The PDK used here is ASAP7 with modified .lib files: the timing, capacitance and power values were changed, while the .lef, .gds and wire RC files are unchanged. All results below are for the modified .lib, and differ from what the original PDK gives.

File: config.mk
export PLATFORM = asap7
export DESIGN_NAME = nibble_serial_adder
export DESIGN_NICKNAME = d
export VERILOG_FILES = /design/src/rtl/nroot_pkg.sv /design/src/rtl/nibble_serial_adder_fa4.sv /design/src/rtl/nibble_serial_adder.sv
export SDC_FILE = /design/constraint.sdc
export NUM_CORES = 1
export LEC_CHECK = 0
export BUFFER_PORTS_ARGS = -buffer_cell BUFx4_ASAP7_75t_R
export CORE_MARGIN = 2
export CORE_UTILIZATION = 25
export CORNER = TC
export CTS_CLUSTER_DIAMETER = 30
export DETAILED_ROUTE_END_ITERATION = 10
export PLACE_DENSITY = 0.46
export SETUP_SLACK_MARGIN = 50.0
export SLEW_MARGIN = 10
export SYNTH_ARGS = -nofsm -noshare
export SYNTH_HDL_FRONTEND = slang
export SYNTH_SLANG_ARGS = --single-unit
export TC_NLDM_LIB_FILES = /design/modified/asap7sc7p5t_AO_RVT_TT_nldm_211120.lib /design/modified/asap7sc7p5t_INVBUF_RVT_TT_nldm_220122.lib /design/modified/asap7sc7p5t_OA_RVT_TT_nldm_211120.lib /design/modified/asap7sc7p5t_SIMPLE_RVT_TT_nldm_211120.lib /design/modified/asap7sc7p5t_SEQ_RVT_TT_nldm_220123.lib
File: constraint.sdc
# times in ps, capacitances in fF
create_clock -name clk -period 440 [get_ports clk]
set_clock_uncertainty 20 [all_clocks]
set_input_delay 44 -clock clk [delete_from_list [all_inputs] [get_ports clk]]
set_output_delay 44 -clock clk [all_outputs]
set_load 2 [all_outputs]
File: src/rtl/nroot_pkg.sv
`default_nettype none
// ============================================================================
// Module   : nroot_pkg
// Brief    : Shared constants and helpers for the Nroot/Taylor datapath.
// Revision : 1.0  initial release
// ============================================================================
package nroot_pkg;

  // Width of one serial slice handled by the nibble adder
  localparam int NIB_W = 4;

  // Serial adder FSM encoding
  localparam logic [1:0] ST_IDLE = 2'd0;
  localparam logic [1:0] ST_RUN  = 2'd1;
  localparam logic [1:0] ST_DONE = 2'd2;

  // Bits needed to count 0..value-1; never less than one bit
  function automatic int clog2(input int value);
    int w;
    w = 1;
    while ((1 << w) < value) begin
      w = w + 1;
    end
    return w;
  endfunction

endpackage : nroot_pkg
`default_nettype wire

File: src/rtl/nibble_serial_adder_fa4.sv
`default_nettype none
// ============================================================================
// Module   : FA_4
// Brief    : 4-bit full adder slice: s/cout = a + b + cin.
// Revision : 1.0  initial release
// ============================================================================
module FA_4 (
  input  logic [3:0] a,
  input  logic [3:0] b,
  input  logic       cin,
  output logic [3:0] s,
  output logic       cout
);

  logic [4:0] total;

  // Plain 5-bit add; the top bit is the slice carry
  always_comb begin
    total = {1'b0, a} + {1'b0, b} + {4'b0000, cin};
  end

  assign s    = total[3:0];
  assign cout = total[4];

endmodule : FA_4
`default_nettype wire

File: src/rtl/nibble_serial_adder.sv
`default_nettype none
// ============================================================================
// Module   : nibble_serial_adder
// Brief    : DATA_WIDTH-bit adder that pushes one nibble per cycle through a
//            single 4-bit adder with a registered inter-nibble carry.
//            Valid/ready handshakes on both operand and result sides.
// Revision : 1.0  initial release
// ============================================================================
module nibble_serial_adder
  import nroot_pkg::*;
#(
  parameter int DATA_WIDTH = 32
) (
  input  logic                  clk,
  input  logic                  rst_n,
  input  logic                  in_valid,
  output logic                  in_ready,
  input  logic [DATA_WIDTH-1:0] a,
  input  logic [DATA_WIDTH-1:0] b,
  input  logic                  cin,
  output logic                  out_valid,
  input  logic                  out_ready,
  output logic [DATA_WIDTH-1:0] sum,
  output logic                  cout,
  output logic                  ovf
);

  localparam int NIB   = DATA_WIDTH / NIB_W;
  localparam int CNT_W = clog2(NIB);

  // Reject widths that do not split into whole nibbles
  generate
    if (((DATA_WIDTH % NIB_W) != 0) || (DATA_WIDTH < NIB_W)) begin : g_width_check
      $error("nibble_serial_adder: DATA_WIDTH must be a positive multiple of 4");
    end
  endgenerate

  logic [1:0]            state;
  logic [1:0]            state_nxt;
  logic [CNT_W-1:0]      cnt;
  logic [DATA_WIDTH-1:0] a_sh;
  logic [DATA_WIDTH-1:0] b_sh;
  logic [DATA_WIDTH-1:0] sum_sh;
  logic [DATA_WIDTH-1:0] sum_sh_nxt;
  logic                  c_reg;
  logic                  a_msb;
  logic                  b_msb;
  logic [NIB_W-1:0]      fa_s;
  logic                  fa_cout;
  logic                  accept;
  logic                  last_nib;

  assign accept   = in_valid && in_ready;
  assign last_nib = (cnt == CNT_W'(NIB - 1));

  // The one adder slice: always fed the low nibble of the operand shifters
  FA_4 u_fa4 (
    .a    (a_sh[NIB_W-1:0]),
    .b    (b_sh[NIB_W-1:0]),
    .cin  (c_reg),
    .s    (fa_s),
    .cout (fa_cout)
  );

  // New nibble enters at the top of the sum shifter; a single-nibble
  // adder simply replaces the whole register
  generate
    if (NIB == 1) begin : g_sum_single
      assign sum_sh_nxt = fa_s;
    end else begin : g_sum_multi
      assign sum_sh_nxt = {fa_s, sum_sh[DATA_WIDTH-1:NIB_W]};
    end
  endgenerate

  // State register
  always_ff @(posedge clk or negedge rst_n) begin
    if (!rst_n) begin
      state <= ST_IDLE;
    end else begin
      state <= state_nxt;
    end
  end

  // Next-state logic: IDLE -> RUN on accept, RUN -> DONE on last nibble,
  // DONE -> IDLE on result handshake
  always_comb begin
    state_nxt = state;
    case (state)
      ST_IDLE: if (accept)    state_nxt = ST_RUN;
      ST_RUN:  if (last_nib)  state_nxt = ST_DONE;
      ST_DONE: if (out_ready) state_nxt = ST_IDLE;
      default:                state_nxt = ST_IDLE;
    endcase
  end

  // Handshake outputs decoded from state only
  always_comb begin
    in_ready  = 1'b0;
    out_valid = 1'b0;
    case (state)
      ST_IDLE: in_ready  = 1'b1;
      ST_DONE: out_valid = 1'b1;
      default: ;
    endcase
  end

  // Operand capture, nibble shifting, carry chaining and counting
  always_ff @(posedge clk or negedge rst_n) begin
    if (!rst_n) begin
      a_sh   <= '0;
      b_sh   <= '0;
      sum_sh <= '0;
      c_reg  <= 1'b0;
      a_msb  <= 1'b0;
      b_msb  <= 1'b0;
      cnt    <= '0;
    end else if (accept) begin
      a_sh  <= a;
      b_sh  <= b;
      c_reg <= cin;
      a_msb <= a[DATA_WIDTH-1];
      b_msb <= b[DATA_WIDTH-1];
      cnt   <= '0;
    end else if (state == ST_RUN) begin
      a_sh   <= a_sh >> NIB_W;
      b_sh   <= b_sh >> NIB_W;
      sum_sh <= sum_sh_nxt;
      c_reg  <= fa_cout;
      cnt    <= cnt + CNT_W'(1);
    end
  end

  assign sum  = sum_sh;
  assign cout = c_reg;
  assign ovf  = (a_msb == b_msb) && (sum_sh[DATA_WIDTH-1] != a_msb);

endmodule : nibble_serial_adder
`default_nettype wire
File: asap7_excerpts/config.mk
# Some lines of asap7/config.mk
# The design's config.mk overrides what is set with ?=.
export DONT_USE_CELLS          = *x1p*_ASAP7* *xp*_ASAP7*
export DONT_USE_CELLS          += SDF* ICG*
export PLACE_DENSITY ?= 0.60
export MIN_ROUTING_LAYER       ?= M2
export MIN_CLK_ROUTING_LAYER   ?= M4
export MAX_ROUTING_LAYER       ?= M7
File: asap7_excerpts/tech.lef
# Some lines of asap7/lef/asap7_tech_1x_201209.lef
LAYER M1
  TYPE ROUTING ;
  DIRECTION VERTICAL ;
  PITCH 0.036 ;
  WIDTH 0.018 ;
END M1
LAYER M2
  TYPE ROUTING ;
  DIRECTION HORIZONTAL ;
  WIDTH 0.018 ;
  PITCH 0.045 0.036 ;
END M2
LAYER M3
  TYPE ROUTING ;
  DIRECTION VERTICAL ;
  PITCH 0.036 ;
  WIDTH 0.018 ;
END M3
LAYER M4
  TYPE ROUTING ;
  DIRECTION HORIZONTAL ;
  PITCH 0.048 ;
  WIDTH 0.024 ;
END M4
LAYER M5
  TYPE ROUTING ;
  DIRECTION VERTICAL ;
  PITCH 0.048 ;
  WIDTH 0.024 ;
END M5
LAYER M6
  TYPE ROUTING ;
  DIRECTION HORIZONTAL ;
  PITCH 0.064 ;
  WIDTH 0.032 ;
END M6
LAYER M7
  TYPE ROUTING ;
  DIRECTION VERTICAL ;
  PITCH 0.064 ;
  WIDTH 0.032 ;
  TYPE ROUTING ;
  DIRECTION VERTICAL ;
END M7
# Some lines of asap7/lef/asap7sc7p5t_28_R_1x_220121a.lef
SITE asap7sc7p5t
  CLASS CORE ;
  SIZE 0.054 BY 0.270 ;
END asap7sc7p5t
File: asap7_excerpts/setRC.tcl
# Some lines of asap7/setRC.tcl
# Resistance in kohm and capacitance in fF, per um of wire. Final timing uses extracted values instead.
set_layer_rc -layer M2 -resistance 4.62311E-02 -capacitance 1.84542E-01
set_layer_rc -layer M3 -resistance 3.63251E-02 -capacitance 1.53955E-01
set_layer_rc -layer M4 -resistance 2.03083E-02 -capacitance 1.89434E-01
set_layer_rc -layer M5 -resistance 1.93005E-02 -capacitance 1.71593E-01
set_layer_rc -layer M6 -resistance 1.18619E-02 -capacitance 1.76146E-01
set_layer_rc -layer M7 -resistance 1.25311E-02 -capacitance 1.47030E-01
set_wire_rc -signal -resistance 3.23151E-02 -capacitance 1.73323E-01
set_wire_rc -clock -resistance 5.13971E-02 -capacitance 1.44549E-01
File: asap7_excerpts/modified/cells.lib
/* modified .lib (not the original values) */
/* An excerpt, not the whole library; the values are the modified ones that the flow read. Cells:
   for some kinds of gate, the type with the most total area after synthesis (run 1). Some cells of
   the worst setup path after layout (run 1) are included. Some of that path's arcs have their delay
   table, with only the index points near the path's slews and loads. Where several tables fit an
   arc's edges, the slowest sets its delay; tables that set no delay on this path are left out. The
   other tables are samples, cut to their first index points. All files have the units and
   conditions of the first. Other cells, attributes and tables are omitted. */
/* /design/modified/asap7sc7p5t_AO_RVT_TT_nldm_211120.lib (modified) */
library (asap7sc7p5t_AO_RVT_TT_nldm_211120) {
  delay_model : table_lookup;
  capacitive_load_unit (1,ff);
  leakage_power_unit : "1pW";
  time_unit : "1ps";
  voltage_unit : "1V";
  nom_voltage : 0.7;
  lu_table_template (delay_template_7x7_x1) {
    variable_1 : input_net_transition;
    variable_2 : total_output_net_capacitance;
  }
  power_lut_template (power_template_7x7_x1) {
    variable_1 : input_transition_time;
    variable_2 : total_output_net_capacitance;
  }
  cell (AO21x1_ASAP7_75t_R) {
    area : 0.08748;
    pin (Y) {
      direction : output;
      function : "(A1 * A2) + (B)";
      timing () {
        related_pin : "B";
        timing_sense : positive_unate;
        timing_type : combinational;
        when : "(!A1 * A2)";
        cell_rise (delay_template_7x7_x1) {
          index_1 ("5, 10, 20");
          index_2 ("0.72, 1.44");
          values ( \
            "16.6392, 20.3717", \
            "18.7727, 22.5124", \
            "22.3644, 26.1156" \
          );
        }
      }
    }
    pin (A1) {
      direction : input;
      capacitance : 0.583826;
      rise_capacitance : 0.583826;
      fall_capacitance : 0.574853;
    }
    pin (A2) {
      direction : input;
      capacitance : 0.598521;
      rise_capacitance : 0.598521;
      fall_capacitance : 0.59809;
    }
    pin (B) {
      direction : input;
      capacitance : 0.599274;
      rise_capacitance : 0.592735;
      fall_capacitance : 0.599274;
    }
  }
  cell (AO222x2_ASAP7_75t_R) {
    area : 0.17496;
    leakage_power () {
      value : 198.946;
    }
    pin (Y) {
      direction : output;
      function : "(A1 * A2) + (B1 * B2) + (C1 * C2)";
      internal_power () {
        related_pin : "C2";
        when : "(!A1 * !A2 * !B1 * !B2 * C1)";
        rise_power (power_template_7x7_x1) {
          index_1 ("5, 10, 20");
          index_2 ("1.44, 2.88, 5.76");
          values ( \
            "0.187428, 0.195535, 0.204787", \
            "0.185097, 0.192829, 0.201912", \
            "0.175797, 0.181371, 0.188751" \
          );
        }
      }
    }
    pin (A1) {
      direction : input;
      capacitance : 0.575357;
      rise_capacitance : 0.567801;
      fall_capacitance : 0.575357;
    }
    pin (A2) {
      direction : input;
      capacitance : 0.540399;
      rise_capacitance : 0.540393;
      fall_capacitance : 0.540399;
    }
    pin (B1) {
      direction : input;
      capacitance : 0.571618;
      rise_capacitance : 0.564651;
      fall_capacitance : 0.571618;
    }
    pin (B2) {
      direction : input;
      capacitance : 0.523998;
      rise_capacitance : 0.523998;
      fall_capacitance : 0.522675;
    }
    pin (C1) {
      direction : input;
      capacitance : 0.618601;
      rise_capacitance : 0.618601;
      fall_capacitance : 0.617656;
    }
    pin (C2) {
      direction : input;
      capacitance : 0.573076;
      rise_capacitance : 0.573076;
      fall_capacitance : 0.565526;
    }
  }
}
/* /design/modified/asap7sc7p5t_INVBUF_RVT_TT_nldm_220122.lib (modified) */
library (asap7sc7p5t_INVBUF_RVT_TT_nldm_211120) {
  lu_table_template (delay_template_7x7_x1) {
    variable_1 : input_net_transition;
    variable_2 : total_output_net_capacitance;
  }
  power_lut_template (power_template_7x7_x1) {
    variable_1 : input_transition_time;
    variable_2 : total_output_net_capacitance;
  }
  cell (BUFx2_ASAP7_75t_R) {
    area : 0.0729;
    leakage_power () {
      value : 70.9415;
    }
    pin (Y) {
      direction : output;
      function : "A";
      timing () {
        related_pin : "A";
        timing_sense : positive_unate;
        timing_type : combinational;
        cell_rise (delay_template_7x7_x1) {
          index_1 ("5, 10, 20");
          index_2 ("1.44, 2.88");
          values ( \
            "21.938, 26.2332", \
            "24.2409, 28.4458", \
            "28.4259, 32.6592" \
          );
        }
      }
    }
    pin (A) {
      direction : input;
      capacitance : 0.587707;
      rise_capacitance : 0.587707;
      fall_capacitance : 0.587653;
    }
  }
  cell (INVx1_ASAP7_75t_R) {
    area : 0.04374;
    leakage_power () {
      value : 28.6489;
    }
    pin (Y) {
      direction : output;
      function : "!A";
      internal_power () {
        related_pin : "A";
        rise_power (power_template_7x7_x1) {
          index_1 ("5, 10, 20");
          index_2 ("0.72, 1.44, 2.88");
          values ( \
            "0.134949, 0.13848, 0.140866", \
            "0.129023, 0.132354, 0.133374", \
            "0.126945, 0.129051, 0.133237" \
          );
        }
      }
    }
    pin (A) {
      direction : input;
      capacitance : 0.551736;
      rise_capacitance : 0.551736;
      fall_capacitance : 0.551486;
    }
  }
  cell (INVx2_ASAP7_75t_R) {
    area : 0.05832;
    pin (Y) {
      direction : output;
      function : "!A";
      timing () {
        related_pin : "A";
        timing_sense : negative_unate;
        timing_type : combinational;
        cell_fall (delay_template_7x7_x1) {
          index_1 ("20, 40, 80, 160");
          index_2 ("2.88, 5.76, 11.52");
          values ( \
            "18.1684, 25.3494, 38.4007", \
            "24.1846, 33.9241, 48.6683", \
            "32.0685, 45.6967, 65.478", \
            "42.1922, 60.7713, 87.9021" \
          );
        }
      }
    }
    pin (A) {
      direction : input;
      capacitance : 1.0616;
      rise_capacitance : 1.0616;
      fall_capacitance : 1.06053;
    }
  }
}
/* /design/modified/asap7sc7p5t_OA_RVT_TT_nldm_211120.lib (modified) */
library (asap7sc7p5t_OA_RVT_TT_nldm_211120) {
  lu_table_template (delay_template_7x7_x1) {
    variable_1 : input_net_transition;
    variable_2 : total_output_net_capacitance;
  }
  cell (OA21x2_ASAP7_75t_R) {
    area : 0.10206;
    leakage_power () {
      value : 101.359;
    }
    pin (Y) {
      direction : output;
      function : "(A1 * B) + (A2 * B)";
      timing () {
        related_pin : "A1";
        timing_sense : positive_unate;
        timing_type : combinational;
        cell_rise (delay_template_7x7_x1) {
          index_1 ("5, 10");
          index_2 ("1.44, 2.88, 5.76");
          values ( \
            "24.8212, 29.161, 36.6934", \
            "26.6109, 30.9477, 38.4708" \
          );
        }
      }
    }
    pin (A1) {
      direction : input;
      capacitance : 0.565778;
      rise_capacitance : 0.558088;
      fall_capacitance : 0.565778;
    }
    pin (A2) {
      direction : input;
      capacitance : 0.596589;
      rise_capacitance : 0.595602;
      fall_capacitance : 0.596589;
    }
    pin (B) {
      direction : input;
      capacitance : 0.584107;
      rise_capacitance : 0.584107;
      fall_capacitance : 0.576413;
    }
  }
}
/* /design/modified/asap7sc7p5t_SIMPLE_RVT_TT_nldm_211120.lib (modified) */
library (asap7sc7p5t_SIMPLE_RVT_TT_nldm_211120) {
  lu_table_template (delay_template_7x7_x1) {
    variable_1 : input_net_transition;
    variable_2 : total_output_net_capacitance;
  }
  cell (AND2x2_ASAP7_75t_R) {
    area : 0.08748;
    pin (Y) {
      direction : output;
      function : "(A * B)";
      timing () {
        related_pin : "B";
        timing_sense : positive_unate;
        timing_type : combinational;
        cell_rise (delay_template_7x7_x1) {
          index_1 ("5, 10, 20");
          index_2 ("1.44, 2.88");
          values ( \
            "18.6119, 22.0797", \
            "20.2003, 23.6615", \
            "23.1265, 26.5621" \
          );
        }
      }
    }
    pin (A) {
      direction : input;
      capacitance : 0.434993;
      rise_capacitance : 0.434993;
      fall_capacitance : 0.423093;
    }
    pin (B) {
      direction : input;
      capacitance : 0.47369;
      rise_capacitance : 0.473422;
      fall_capacitance : 0.47369;
    }
  }
  cell (AND3x1_ASAP7_75t_R) {
    area : 0.08748;
    leakage_power () {
      value : 63.4788;
    }
    pin (Y) {
      direction : output;
      function : "(A * B * C)";
    }
    pin (A) {
      direction : input;
      capacitance : 0.53078;
      rise_capacitance : 0.530192;
      fall_capacitance : 0.53078;
    }
    pin (B) {
      direction : input;
      capacitance : 0.497714;
      rise_capacitance : 0.497714;
      fall_capacitance : 0.486991;
    }
    pin (C) {
      direction : input;
      capacitance : 0.497061;
      rise_capacitance : 0.497061;
      fall_capacitance : 0.485349;
    }
  }
  cell (FAx1_ASAP7_75t_R) {
    area : 0.20412;
    leakage_power () {
      value : 114.582;
    }
    pin (CON) {
      direction : output;
      function : "(!A * !B) + (!A * !CI) + (!B * !CI)";
      timing () {
        related_pin : "CI";
        timing_sense : negative_unate;
        timing_type : combinational;
        when : "(!A * B)";
        cell_rise (delay_template_7x7_x1) {
          index_1 ("20, 40");
          index_2 ("1.44, 2.88, 5.76");
          values ( \
            "29.5625, 41.2057, 64.4569", \
            "36.2956, 47.9443, 71.0486" \
          );
        }
      }
    }
    pin (SN) {
      direction : output;
      function : "(A * B * !CI) + (A * !B * CI) + (!A * B * CI) + (!A * !B * !CI)";
    }
    pin (A) {
      direction : input;
      capacitance : 1.53465;
      rise_capacitance : 1.53156;
      fall_capacitance : 1.53465;
    }
    pin (B) {
      direction : input;
      capacitance : 1.67724;
      rise_capacitance : 1.67652;
      fall_capacitance : 1.67724;
    }
    pin (CI) {
      direction : input;
      capacitance : 1.25535;
      rise_capacitance : 1.25353;
      fall_capacitance : 1.25535;
    }
  }
  cell (NAND2x1_ASAP7_75t_R) {
    area : 0.08748;
    leakage_power () {
      value : 90.3231;
    }
    pin (Y) {
      direction : output;
      function : "(!A) + (!B)";
      timing () {
        related_pin : "A";
        timing_sense : negative_unate;
        timing_type : combinational;
        cell_rise (delay_template_7x7_x1) {
          index_1 ("5, 10");
          index_2 ("0.72, 1.44");
          values ( \
            "10.2733, 13.2079", \
            "11.9716, 15.0025" \
          );
        }
      }
    }
    pin (A) {
      direction : input;
      capacitance : 1.0793;
      rise_capacitance : 1.0793;
      fall_capacitance : 1.03983;
    }
    pin (B) {
      direction : input;
      capacitance : 1.07946;
      rise_capacitance : 1.07784;
      fall_capacitance : 1.07946;
    }
  }
  cell (NOR2x1_ASAP7_75t_R) {
    area : 0.08748;
    leakage_power () {
      value : 59.0852;
    }
    pin (Y) {
      direction : output;
      function : "(!A * !B)";
      timing () {
        related_pin : "A";
        timing_sense : negative_unate;
        timing_type : combinational;
        cell_rise (delay_template_7x7_x1) {
          index_1 ("5, 10, 20");
          index_2 ("0.72, 1.44, 2.88");
          values ( \
            "8.9263, 11.6247, 16.9406", \
            "10.3724, 13.0921, 18.4357", \
            "12.6685, 15.6948, 21.067" \
          );
        }
      }
    }
    pin (A) {
      direction : input;
      capacitance : 0.931265;
      rise_capacitance : 0.896281;
      fall_capacitance : 0.931265;
    }
    pin (B) {
      direction : input;
      capacitance : 0.945977;
      rise_capacitance : 0.945977;
      fall_capacitance : 0.94368;
    }
  }
  cell (OR3x1_ASAP7_75t_R) {
    area : 0.08748;
    leakage_power () {
      value : 92.8593;
    }
    pin (Y) {
      direction : output;
      function : "(A) + (B) + (C)";
      timing () {
        related_pin : "A";
        timing_sense : positive_unate;
        timing_type : combinational;
        cell_rise (delay_template_7x7_x1) {
          index_1 ("5, 10");
          index_2 ("0.72, 1.44");
          values ( \
            "21.1545, 26.0204", \
            "23.8188, 28.6755" \
          );
        }
      }
    }
    pin (A) {
      direction : input;
      capacitance : 0.721641;
      rise_capacitance : 0.721641;
      fall_capacitance : 0.719083;
    }
    pin (B) {
      direction : input;
      capacitance : 0.674736;
      rise_capacitance : 0.660926;
      fall_capacitance : 0.674736;
    }
    pin (C) {
      direction : input;
      capacitance : 0.675085;
      rise_capacitance : 0.659987;
      fall_capacitance : 0.675085;
    }
  }
  cell (TIEHIx1_ASAP7_75t_R) {
    area : 0.04374;
    leakage_power () {
      value : 0.394575;
    }
    pin (H) {
      direction : output;
      function : "1";
    }
  }
  cell (XNOR2x2_ASAP7_75t_R) {
    area : 0.16038;
    leakage_power () {
      value : 144.288;
    }
    pin (Y) {
      direction : output;
      function : "(A * B) + (!A * !B)";
      timing () {
        related_pin : "B";
        timing_sense : positive_unate;
        timing_type : combinational;
        when : "A";
        cell_rise (delay_template_7x7_x1) {
          index_1 ("10, 20, 40");
          index_2 ("1.44, 2.88, 5.76");
          values ( \
            "31.4928, 36.4705, 45.0086", \
            "35.8593, 40.8098, 49.3396", \
            "43.5848, 48.6039, 57.1242" \
          );
        }
      }
    }
    pin (A) {
      direction : input;
      capacitance : 0.84621;
      rise_capacitance : 0.842502;
      fall_capacitance : 0.84621;
    }
    pin (B) {
      direction : input;
      capacitance : 0.818103;
      rise_capacitance : 0.818103;
      fall_capacitance : 0.72712;
    }
  }
}
/* /design/modified/asap7sc7p5t_SEQ_RVT_TT_nldm_220123.lib (modified) */
library (asap7sc7p5t_SEQ_RVT_TT_nldm_220123) {
  lu_table_template (delay_template_7x7) {
    variable_1 : input_net_transition;
    variable_2 : total_output_net_capacitance;
  }
  power_lut_template (passive_power_template_7x1) {
    variable_1 : input_transition_time;
  }
  cell (DFFASRHQNx1_ASAP7_75t_R) {
    area : 0.37908;
    leakage_power () {
      value : 147.163;
    }
    pin (QN) {
      direction : output;
      function : "IQN";
      timing () {
        related_pin : "CLK";
        timing_sense : non_unate;
        timing_type : rising_edge;
        cell_rise (delay_template_7x7) {
          index_1 ("20, 40, 80");
          index_2 ("0.72, 1.44, 2.88");
          values ( \
            "100.895, 110.207, 125.468", \
            "110.882, 120.165, 135.446", \
            "125.013, 134.311, 149.591" \
          );
        }
      }
    }
    pin (CLK) {
      direction : input;
      capacitance : 0.527705;
      rise_capacitance : 0.527705;
      fall_capacitance : 0.525649;
      internal_power () {
        when : "(!D * !RESETN * !SETN * !QN)";
        rise_power (passive_power_template_7x1) {
          index_1 ("5, 10, 20");
          values ( \
            "0.309736, 0.306365, 0.300704" \
          );
        }
      }
    }
    pin (D) {
      direction : input;
      capacitance : 0.640314;
      rise_capacitance : 0.640314;
      fall_capacitance : 0.636981;
    }
    pin (RESETN) {
      direction : input;
      capacitance : 0.843361;
      rise_capacitance : 0.843361;
      fall_capacitance : 0.840549;
    }
    pin (SETN) {
      direction : input;
      capacitance : 1.23057;
      rise_capacitance : 1.22805;
      fall_capacitance : 1.23057;
    }
    ff (IQN,IQNN) {
      clear : "!SETN";
      clocked_on : "CLK";
      next_state : "!D";
      preset : "!RESETN";
    }
  }
}
# results with the modified .lib
Word level (Yosys, flattened, before mapping):

Index checks and enable logic that the tools add are counted.

* bits in registers: 104
* bits in latches: 0
* input bits: 69
* memory bits (read-only): 0
* output and inout port bits: 36
* memory bits (writable): 0
* memories: 0

* multiply operators: 0
* bitwise gates (word level): 1
* $add $sub $neg: 3
* divide/modulo/power cells: 0
* shift operators: 0
* eq/ne operators: 8
* reductions and logical operators: 6
* $lt $le $gt $ge: 0
* multiplexer cells: 14

Operators by type and width (count)
* 32-bit 2-to-1 mux: 4
* 2-bit 2-to-1 mux: 3
* 3-bit 2-to-1 mux: 2
* 2-bit != test (second input constant): 3
* 2-bit one-hot mux with 3 select lines: 1
* 4-bit by 4-bit adder with 5-bit output: 1
* 5-bit by 1-bit adder with 5-bit output: 1
* 1-bit 2-to-1 mux: 4
* 3-bit by 1-bit adder with 3-bit output (second input constant): 1
* 3-bit == test (second input constant): 1
* 3-bit AND reduction: 1
* 2-bit by 1-bit == test with 1-bit output (second input constant): 1
* 2-bit == test (second input constant): 1
* 1-bit logical AND: 2
* 2-bit logical NOT: 1
* 2-bit AND reduction: 1
* 2-bit nonzero test: 1
* 1-bit == test: 1
* 1-bit != test: 1
* 1-bit inverter: 1

Logic depth before layout (Yosys ltp):

Gate-level depths: netlist (run 1).

* depth in word-level cells: 5
* depth in mapped cells: 9
* gate-level depth less buffers: 9

By module:

From an unflattened synthesis (run 1), not the netlist that was laid out.

* cell total of the unflattened synthesis: 408
* area total of the unflattened synthesis: 68.249 um^2

By module, submodules not included
* nibble_serial_adder: cells each 394, area each 66.441 um^2, times used 1, seq. area each 39.424 um^2
* FA_4: cells each 14, area each 1.808 um^2, times used 1, seq. area each 0.000 um^2

Least setup slack after synthesis (run 1):

No wires, ideal clock.

* path type: register -> register
* from: register c_reg (netlist: cout)
* to: register sum_sh[31] (netlist: sum[31])
* arrival: 361.7 ps
* path slack: 17.8 ps
* data required time: 379.5 ps
* stages on the path, launching flop included: 10
* setup time: 40.5 ps
* buffers on the path: 0
* clock period less this slack: 422.2 ps
* cells stage by stage: DFFASRHQNx1 -> INVx1 -> FAx1 -> INVx1 -> FAx1 -> FAx1 -> XOR2x2 -> XNOR2x2 -> AND2x2 -> AO21x1

* longest elaborated chain between the ends: 1

Ends and longest elaborated chain
* start, declared: line nibble_serial_adder.sv:45 `logic c_reg;`
* start signal, assigned: line nibble_serial_adder.sv:120 `c_reg <= cin;`
* start signal, assigned: line nibble_serial_adder.sv:128 `c_reg <= fa_cout;`
* 5-bit by 1-bit adder with 5-bit output: line nibble_serial_adder_fa4.sv:19 `total = {1'b0, a} + {1'b0, b} + {4'b0000, cin};`
* end signal, assigned: line nibble_serial_adder.sv:127 `sum_sh <= sum_sh_nxt;`
* end, declared: line nibble_serial_adder.sv:43 `logic [DATA_WIDTH-1:0] sum_sh;`

No other way between the ends.
A chain may end at the register's enable or synchronous reset.

Worst setup path after layout (run 1):

Ends and elaborated chain as after synthesis.

The excerpt's cells in the synthesized netlist (run 1):

Instances and area
* DFFASRHQNx1: count 104, area 39.424 um^2
* AO222x2: count 57, area 9.973 um^2
* INVx1: count 102, area 4.461 um^2
* OA21x2: count 31, area 3.164 um^2
* OR3x1: count 29, area 2.537 um^2
* BUFx2: count 17, area 1.239 um^2
* AO21x1: count 14, area 1.225 um^2
* AND3x1: count 10, area 0.875 um^2
* FAx1: count 3, area 0.612 um^2
* AND2x2: count 4, area 0.350 um^2
* NAND2x1: count 4, area 0.350 um^2
* NOR2x1: count 4, area 0.350 um^2
* XNOR2x2: count 1, area 0.160 um^2
* TIEHIx1: count 1, area 0.044 um^2
* other types (13): count 27, area 3.076 um^2
* total: count 408, area 67.841 um^2

Worst setup path after layout (run 1), arc by arc:

Loads are pin plus wire capacitance. Wire resistance can move a delay away from a plain table lookup.

* path type: register -> register
* clock arrival at the launching flip-flop: 92.7 ps

Arcs
* DFFASRHQNx1: pins CLK->QN, transitions rise->rise, input wire delay 0.0 ps, input slew 45.0 ps, load 1.08 fF, arc delay 117.3 ps, arrival at the output 210.0 ps
* INVx2: pins A->Y, transitions rise->fall, input wire delay 0.0 ps, input slew 40.0 ps, load 2.91 fF, arc delay 24.2 ps, arrival at the output 234.2 ps
* FAx1: pins A->CON, transitions fall->rise, input wire delay 0.1 ps, input slew 27.0 ps, load 0.58 fF, arc delay 25.1 ps, arrival at the output 259.5 ps
* INVx1: pins A->Y, transitions rise->fall, input wire delay 0.0 ps, input slew 36.9 ps, load 1.28 fF, arc delay 22.6 ps, arrival at the output 282.1 ps
* FAx1: pins CI->CON, transitions fall->rise, input wire delay 0.1 ps, input slew 24.7 ps, load 2.32 fF, arc delay 38.2 ps, arrival at the output 320.4 ps
* FAx1: pins CI->CON, transitions rise->fall, input wire delay 0.1 ps, input slew 62.1 ps, load 0.93 fF, arc delay 30.9 ps, arrival at the output 351.5 ps
* XOR2x2: pins B->Y, transitions fall->rise, input wire delay 0.1 ps, input slew 42.1 ps, load 0.89 fF, arc delay 56.2 ps, arrival at the output 407.7 ps
* XNOR2x2: pins B->Y, transitions rise->rise, input wire delay 0.1 ps, input slew 14.7 ps, load 0.58 fF, arc delay 30.6 ps, arrival at the output 438.4 ps
* AND2x2: pins B->Y, transitions rise->rise, input wire delay 0.0 ps, input slew 12.6 ps, load 0.66 fF, arc delay 19.1 ps, arrival at the output 457.5 ps
* AO21x1: pins B->Y, transitions rise->rise, input wire delay 0.0 ps, input slew 8.6 ps, load 0.69 fF, arc delay 18.0 ps, arrival at the output 475.6 ps

* arrival: 475.6 ps
* data required time: 484.9 ps
* path slack: 9.3 ps

# results with the modified .lib
==> flow_metrics.py, run 1 <==
metrics = {
    "synth": {
        "yosysWarnings": 1,
        "ys_seq_area_share_pct": 58.1,
        "ys_ff_latch": 104,
        "synth_cell_types": 27,
        "synthCells": 408,
        "syn_area_per_cell_sq_um": 0.166,
        "synth_area_sq_um": 67.8,
    },
    "route": {
        "ant_nets": 0,
        "drt_wl_total_um": 1980,
        "drc_errors": 0,
        "vias": 5961,
        "drtIter0Drc": 194,
        "firstDrtPassIters": 4,
        "wl_m3_um": 970,
        "m2_length_um": 750,
        "m4WireLength_um": 159,
        "routed.top_layer": "M5",
        "post_drt_wl_per_cell_um": 2.04,
        "avgViaCountPerCell": 6.15,
    },
    "timing": {
        "min_period_over_period_pct": 97.9,
        "grt_setup_unrepaired": "yes",
        "final-setup-viol-count": 0,
        "period_needed_ps": 431,
        "fin_tns_setup_ps": 0,
        "fmax_ghz": 2.32,
        "drv_slew": 0,
        "maxSlewHeadroom_pct": 40.3,
        "tightest_slew_ps": 191,
        "finalHoldViolations": 0,
    },
    "grt": {
        "first_global_vias": 5108,
        "grt_use_total_pct": 5.35,
        "grt_max_degree": 62,
        "grt_pass1_wl_um": 2840,
        "grt_overflow": 0,
    },
    "layout": {
        "regArea_sq_um": 39.4,
        "drive_gt1_share_pct": 55.5,
        "multi_input_area_sq_um": 21.3,
        "num-fill-cells": 1246,
        "syn2layout_area_growth_pct": 57.7,
        "diodes": 0,
        "final_area_sq_um": 107,
        "nets": 916,
    },
    "worst_setup_path": {
        "cpPeakStageDelay_ps": 117,
        "worstSetupEndpointType": "register",
        "slowest_stage": "DFFASRHQNx1",
        "crit_required_ps": 485,
        "reg2reg_from": "cout",
        "cp_cell_sequence": "INVx2, FAx1, INVx1, FAx1, FAx1, XOR2x2, XNOR2x2, AND2x2, AO21x1",
        "path_class": "register to register",
        "start_kind": "register",
        "crit_top_cell": "FAx1",
        "cp-startpoint": "cout",
        "worstPathArrival_ps": 476,
        "crit_fanout": 3,
    },
    "die": {
        "io_pins": 105,
        "core-area_sq_um": 266,
        "die-width_um": 20.5,
        "die_area_sq_um": 419,
        "fp-row-count": 60,
        "fp.dieH_um": 20.5,
        "start_util_pct": 25.5,
    },
    "pwr": {
        "powerDensity_nw_per_um2": 13400,
        "peakVddDrop_uv": 3610,
        "leakage_uw": 0.0470,
    },
    "clocking": {
        "clockBufferDepth": 2,
        "cts_buffers": 9,
        "htree_num_levels": 3,
        "cts_root_buffer": "BUFx4",
        "clock_latency_ps": 93,
        "cts_tree": "built",
        "path_clk_slew_ps": 45,
        "cts.sinks": 104,
    },
    "placement": {
        "place.gp.congestion": 0.518,
        "port_buffers": 104,
        "dp_hpwl_um": 1260,
        "place_area_sq_um": 85.3,
    },
    "worst_hold_path": {
        "min_from": "in_valid",
        "hold_class": "input pin to register",
    },
    "run_status": {
        "status": "complete, no violations",
    },
    "job": {
        "cap_violations": 0,
    },
}
## sequential cells by signal, summed over array words and instances, names as in the netlist
register and count:
a_msb 1, cout 1, a_sh 32, cnt 3
b_sh 32, state 2, sum 32, b_msb 1
## power breakdown
part / switching [uW] / internal [uW]
registers: 42.0 / 495
logic: 361 / 383
clock network: 115 / 39.6
total: 517 / 917
## what timing repair did
item | CTS | global route
hold endpoints to repair | 130 | 57
pin swaps | 0 | 3
hold buffers | 151 | 57
cloned | 2 | 4
endpoints found under the setup margin | 54 | 95
setup buffers | 12 | 8
## area by class of cell
| type | count | share of cell area, % |
|---|---|---|
| Clock inverter | 7 | 1.31 |
| Tap cell | 120 | 3.27 |
| Timing Repair inverter | 1 | 0.0545 |
| Tie cell | 104 | 4.25 |
| Timing Repair Buffer | 351 | 29.2 |
| Sequential cell | 104 | 36.8 |
| Clock buffer | 9 | 0.858 |
| Multi-Input combinational cell | 169 | 19.9 |
| Inverter | 104 | 4.39 |
## stage by stage
| stage | std cells | setup WS [ps] | hold slack (ps) | utilization [%] | power [uW] |
|---|---|---|---|---|---|
| finish | 969 | 9.28 | 7.37 | 40.2 | 1430 |
| global route | 969 | -0.405 | 2.48 | 40.2 | 1490 |
| CTS | 900 | 9.74 | -4.51 | 37.8 | 1400 |
| detailed placement | 719 | 18.1 | 44.8 | 32.1 | 1200 |
| global placement | 719 | 16.3 | 48.0 | 32.1 | 1200 |
| floorplan | 511 | 23.3 | -13.9 | - | 1060 |
## cell families (layout without fill, tap and decap cells)
kind of cell / after synthesis / in the layout / share of synthesized area [%]
fa+ha+maj: 4 / 4 / 1.10
flops: 104 / 104 / 58.1
xor+xnor: 2 / 2 / 0.473
simple gates: 54 / 54 / 7.01
other cells: 1 / 104 / 0.0645
compound gates: 109 / 109 / 22.4
buf+inv: 134 / 472 / 10.8
## cells in the mapped netlist (all sizes together)
cell type  number  share of area [%]
OAI21           3               0.52
OA21           31                4.7
AO21           14                1.8
AND2            4               0.52
DFFASRHQN     104                 58
XNOR2           1               0.24
OR3            29                3.7
NOR2            4               0.52
OR4             1               0.15
NAND2           4               0.52
TIEHI           1              0.064
FA              3               0.90
AO32            3               0.52
AO222          57                 15
MAJ             1               0.19
INV           104                6.8
OR2             1               0.13
XOR2            1               0.24
AO22            1               0.21
AND3           11                1.4
BUF            30                4.0
## final timing paths
kind	endpoint	slack, ps	cells after the start
setup / recovery	sum[31]	9	9
hold / removal	b_sh[31]	7	4
setup reg to reg	sum[31]	9	9
hold reg to reg	b_sh[31]	92	2
max in group asynchronous	b_sh[17]	300	6
min in group asynchronous	sum[0]	16	6
## cell usage in the layout, fill, tap and decap left out, drive strengths merged, types with 4 or more instances in the layout
| cell | count |
|---|---|
| DFFASRHQN | 104 |
| NAND2 | 4 |
| AO222 | 57 |
| OR3 | 29 |
| TIEHI | 104 |
| OA21 | 31 |
| NOR2 | 4 |
| BUF | 360 |
| AND2 | 4 |
| AO21 | 14 |
| INV | 109 |
| AND3 | 11 |
## metal layers
metal	vias to the layer above	GRT usage, %
M5	0	1.98
M4	75	1.39
M7	-	0
M2	3373	12.3
M3	329	10.5
M1	2184	-
M6	0	0
## worst max-delay path: cells and delay by family, from the launching register on
| kind | cells | cell delay, ps |
|---|---|---|
| flops | 1 | 117 |
| buf+inv | 2 | 47 |
| compound gates | 1 | 18 |
| fa+ha+maj | 3 | 94 |
| simple gates | 1 | 19 |
| xor+xnor | 2 | 87 |
Note: power is estimated with default switching activity, not from simulation.
==> inputs of run 2 (changes only) <==
- SETUP_SLACK_MARGIN: 50.0 -> not set
# results with the modified .lib
==> run 2 against run 1 <==
Cell count fell by 5.6%. Sequential share of layout area rose by 2.5 points. Design area fell by 6.3%. Sequential cell count did not move. Die area did not move. Total power fell by 5.4%. Sequential power barely moved. Critical endpoint unchanged. Hold slack got worse by 1.7 ps. Non-clock buffer count fell by 51.
==> flow_metrics.py, run 2 (same netlist as run 1, synthesis figures left out) <==
metrics = {
    "run_status": {
        "status": "complete, no violations",
    },
    "timing": {
        "fmax_ghz": 2.33,
        "drv_slew": 0,
        "finalHoldViolations": 0,
        "maxSlewHeadroom_pct": 58.2,
        "min_period_over_period_pct": 97.4,
        "period_needed_ps": 428,
        "final-setup-viol-count": 0,
        "tightest_slew_ps": 134,
        "fin_ws_ps": 11.5,
        "grt_setup_unrepaired": "yes",
    },
    "worst_setup_path": {
        "worstPathArrival_ps": 471,
        "crit_required_ps": 483,
        "reg2reg_from": "cout",
        "r2r_cells": 9,
        "start_kind": "register",
        "worst_r2r_endpoint": "sum[31]",
        "worstSetupEndpointType": "register",
        "reg2reg_slack_ps": 12,
        "path_class": "register to register",
        "crit_fanout": 3,
    },
    "route": {
        "avgViaCountPerCell": 6.12,
        "drtIter0Drc": 123,
        "m2_length_um": 755,
        "m4WireLength_um": 147,
        "drc_errors": 0,
        "post_drt_wl_per_cell_um": 2.06,
        "ant_nets": 0,
        "wl_m3_um": 909,
        "drt_wl_total_um": 1880,
        "vias": 5598,
        "firstDrtPassIters": 4,
    },
    "placement": {
        "place_ws_ps": 12.7,
        "dp_hpwl_um": 1260,
        "place.gp.congestion": 0.526,
        "place_inst": 718,
        "port_buffers": 104,
        "place_area_sq_um": 85.3,
    },
    "layout": {
        "layout_commonest_cell": "BUFx2",
        "nets": 864,
        "stdcell_count": 915,
        "layout_common_cells": "BUFx2 (182), BUFx4 (113), DFFASRHQNx1 (104), TIEHIx1 (104), INVx1 (99)",
        "syn2layout_area_growth_pct": 47.8,
        "drive_gt1_share_pct": 52.5,
        "final_area_sq_um": 100,
        "diodes": 0,
    },
    "grt": {
        "grt_max_degree": 49,
        "grt_overflow": 0,
        "first_global_vias": 5102,
        "grt_pass1_wl_um": 2850,
        "grt_use_total_pct": 5.33,
    },
    "pwr": {
        "clkPwrFrac_pct": 9.6,
        "p_total_uw": 1360,
        "combPwrFrac_pct": 50.8,
        "leakage_uw": 0.0419,
        "swShare_pct": 35.7,
        "internal-power_uw": 872,
        "powerDensity_nw_per_um2": 13500,
        "peakVddDrop_uv": 3620,
        "power_switching_uw": 485,
        "power.share.sequential_pct": 39.6,
    },
    "clocking": {
        "clock_latency_ps": 91,
        "cts.sinks": 104,
        "path_clk_slew_ps": 42,
        "cts_root_buffer": "BUFx4",
        "htree_num_levels": 3,
        "cts_tree": "built",
        "clockBufferDepth": 2,
        "cts_buffers": 9,
    },
    "die": {
        "die-width_um": 20.5,
        "die_area_sq_um": 419,
        "fp-row-count": 60,
        "io_pins": 105,
        "core-area_sq_um": 266,
        "start_util_pct": 25.5,
        "fp.dieH_um": 20.5,
    },
    "worst_hold_path": {
        "hold_class": "input pin to asynchronous set/reset pin",
    },
    "job": {
        "cap_violations": 0,
    },
}
[run 2: cell count changes in the layout (fill, tap and decap cells not counted), moves of 2 or more]
cell / delta
CKINVDCx6p67: -2
BUFx12f: -5
BUFx3: -13
BUFx10: -2
BUFx4f: -2
BUFx2: -25
BUFx6f: -5
[run 2: worst max path at each step]
stage / startpoint / to / slack [ps] / cells past startpoint
floorplan: cout / sum[31] / 18 / 9
CTS: sum[31] / ovf / 4 / 4
global placement: cout / sum[31] / 17 / 9
detailed placement: cout / sum[31] / 13 / 9
finish: cout / sum[31] / 12 / 9
global route: cout / sum[31] / -3 / 9
[run 2: critical path: stages (launching register included)]
cell and delay [ps]:
DFFASRHQNx1 116, INVx2 25, FAx1 26, INVx1 23, FAx1 37, FAx1 30, XOR2x2 56, XNOR2x2 30
AND2x2 19, AO21x1 18
[run 2: layout make-up]
class	count	area (sq um)
Fill cell	1284	166
Sequential cell	104	39.4
Timing Repair Buffer	300	25.7
Multi-Input combinational cell	169	21.1
Inverter	104	4.74
Tie cell	104	4.55
Tap cell	120	3.50
Clock buffer	9	0.919
Clock inverter	5	0.379
[run 2: power groups by stage]
stage / sequential (uW) / combinational [uW] / clock, uW
finish: 537 / 689 / 131
global route: 543 / 726 / 143
CTS: 536 / 687 / 136
detailed placement: 549 / 652 / 0
global placement: 549 / 648 / 0
floorplan: 544 / 518 / 0
[run 2: timing repair]
action	in CTS	in global routing
endpoints found under the hold margin	117	32
hold buffers	147	36
endpoints found under the setup margin	2	5
setup buffers	1	0
[run 2: metrics by stage]
stage	setup TNS (ps)	util, %	hold slack [ps]
final	0	37.7	5.70
after global routing	-3.38	37.7	-0.611
after CTS	0	36.6	-42.9
after detailed placement	0	32.1	40.8
after global placement	0	32.1	41.0
after floorplan	0	-	-13.9
[run 2: metal layers]
layer  part of all wire [%]  track usage (%)  vias up
M1                        -                -     2078
M5                      3.7             1.60        2
M3                       48             10.5      282
M4                      7.8             1.57       67
M6                        0                0        0
M2                       40             12.4     3169
M7                        0                0        -
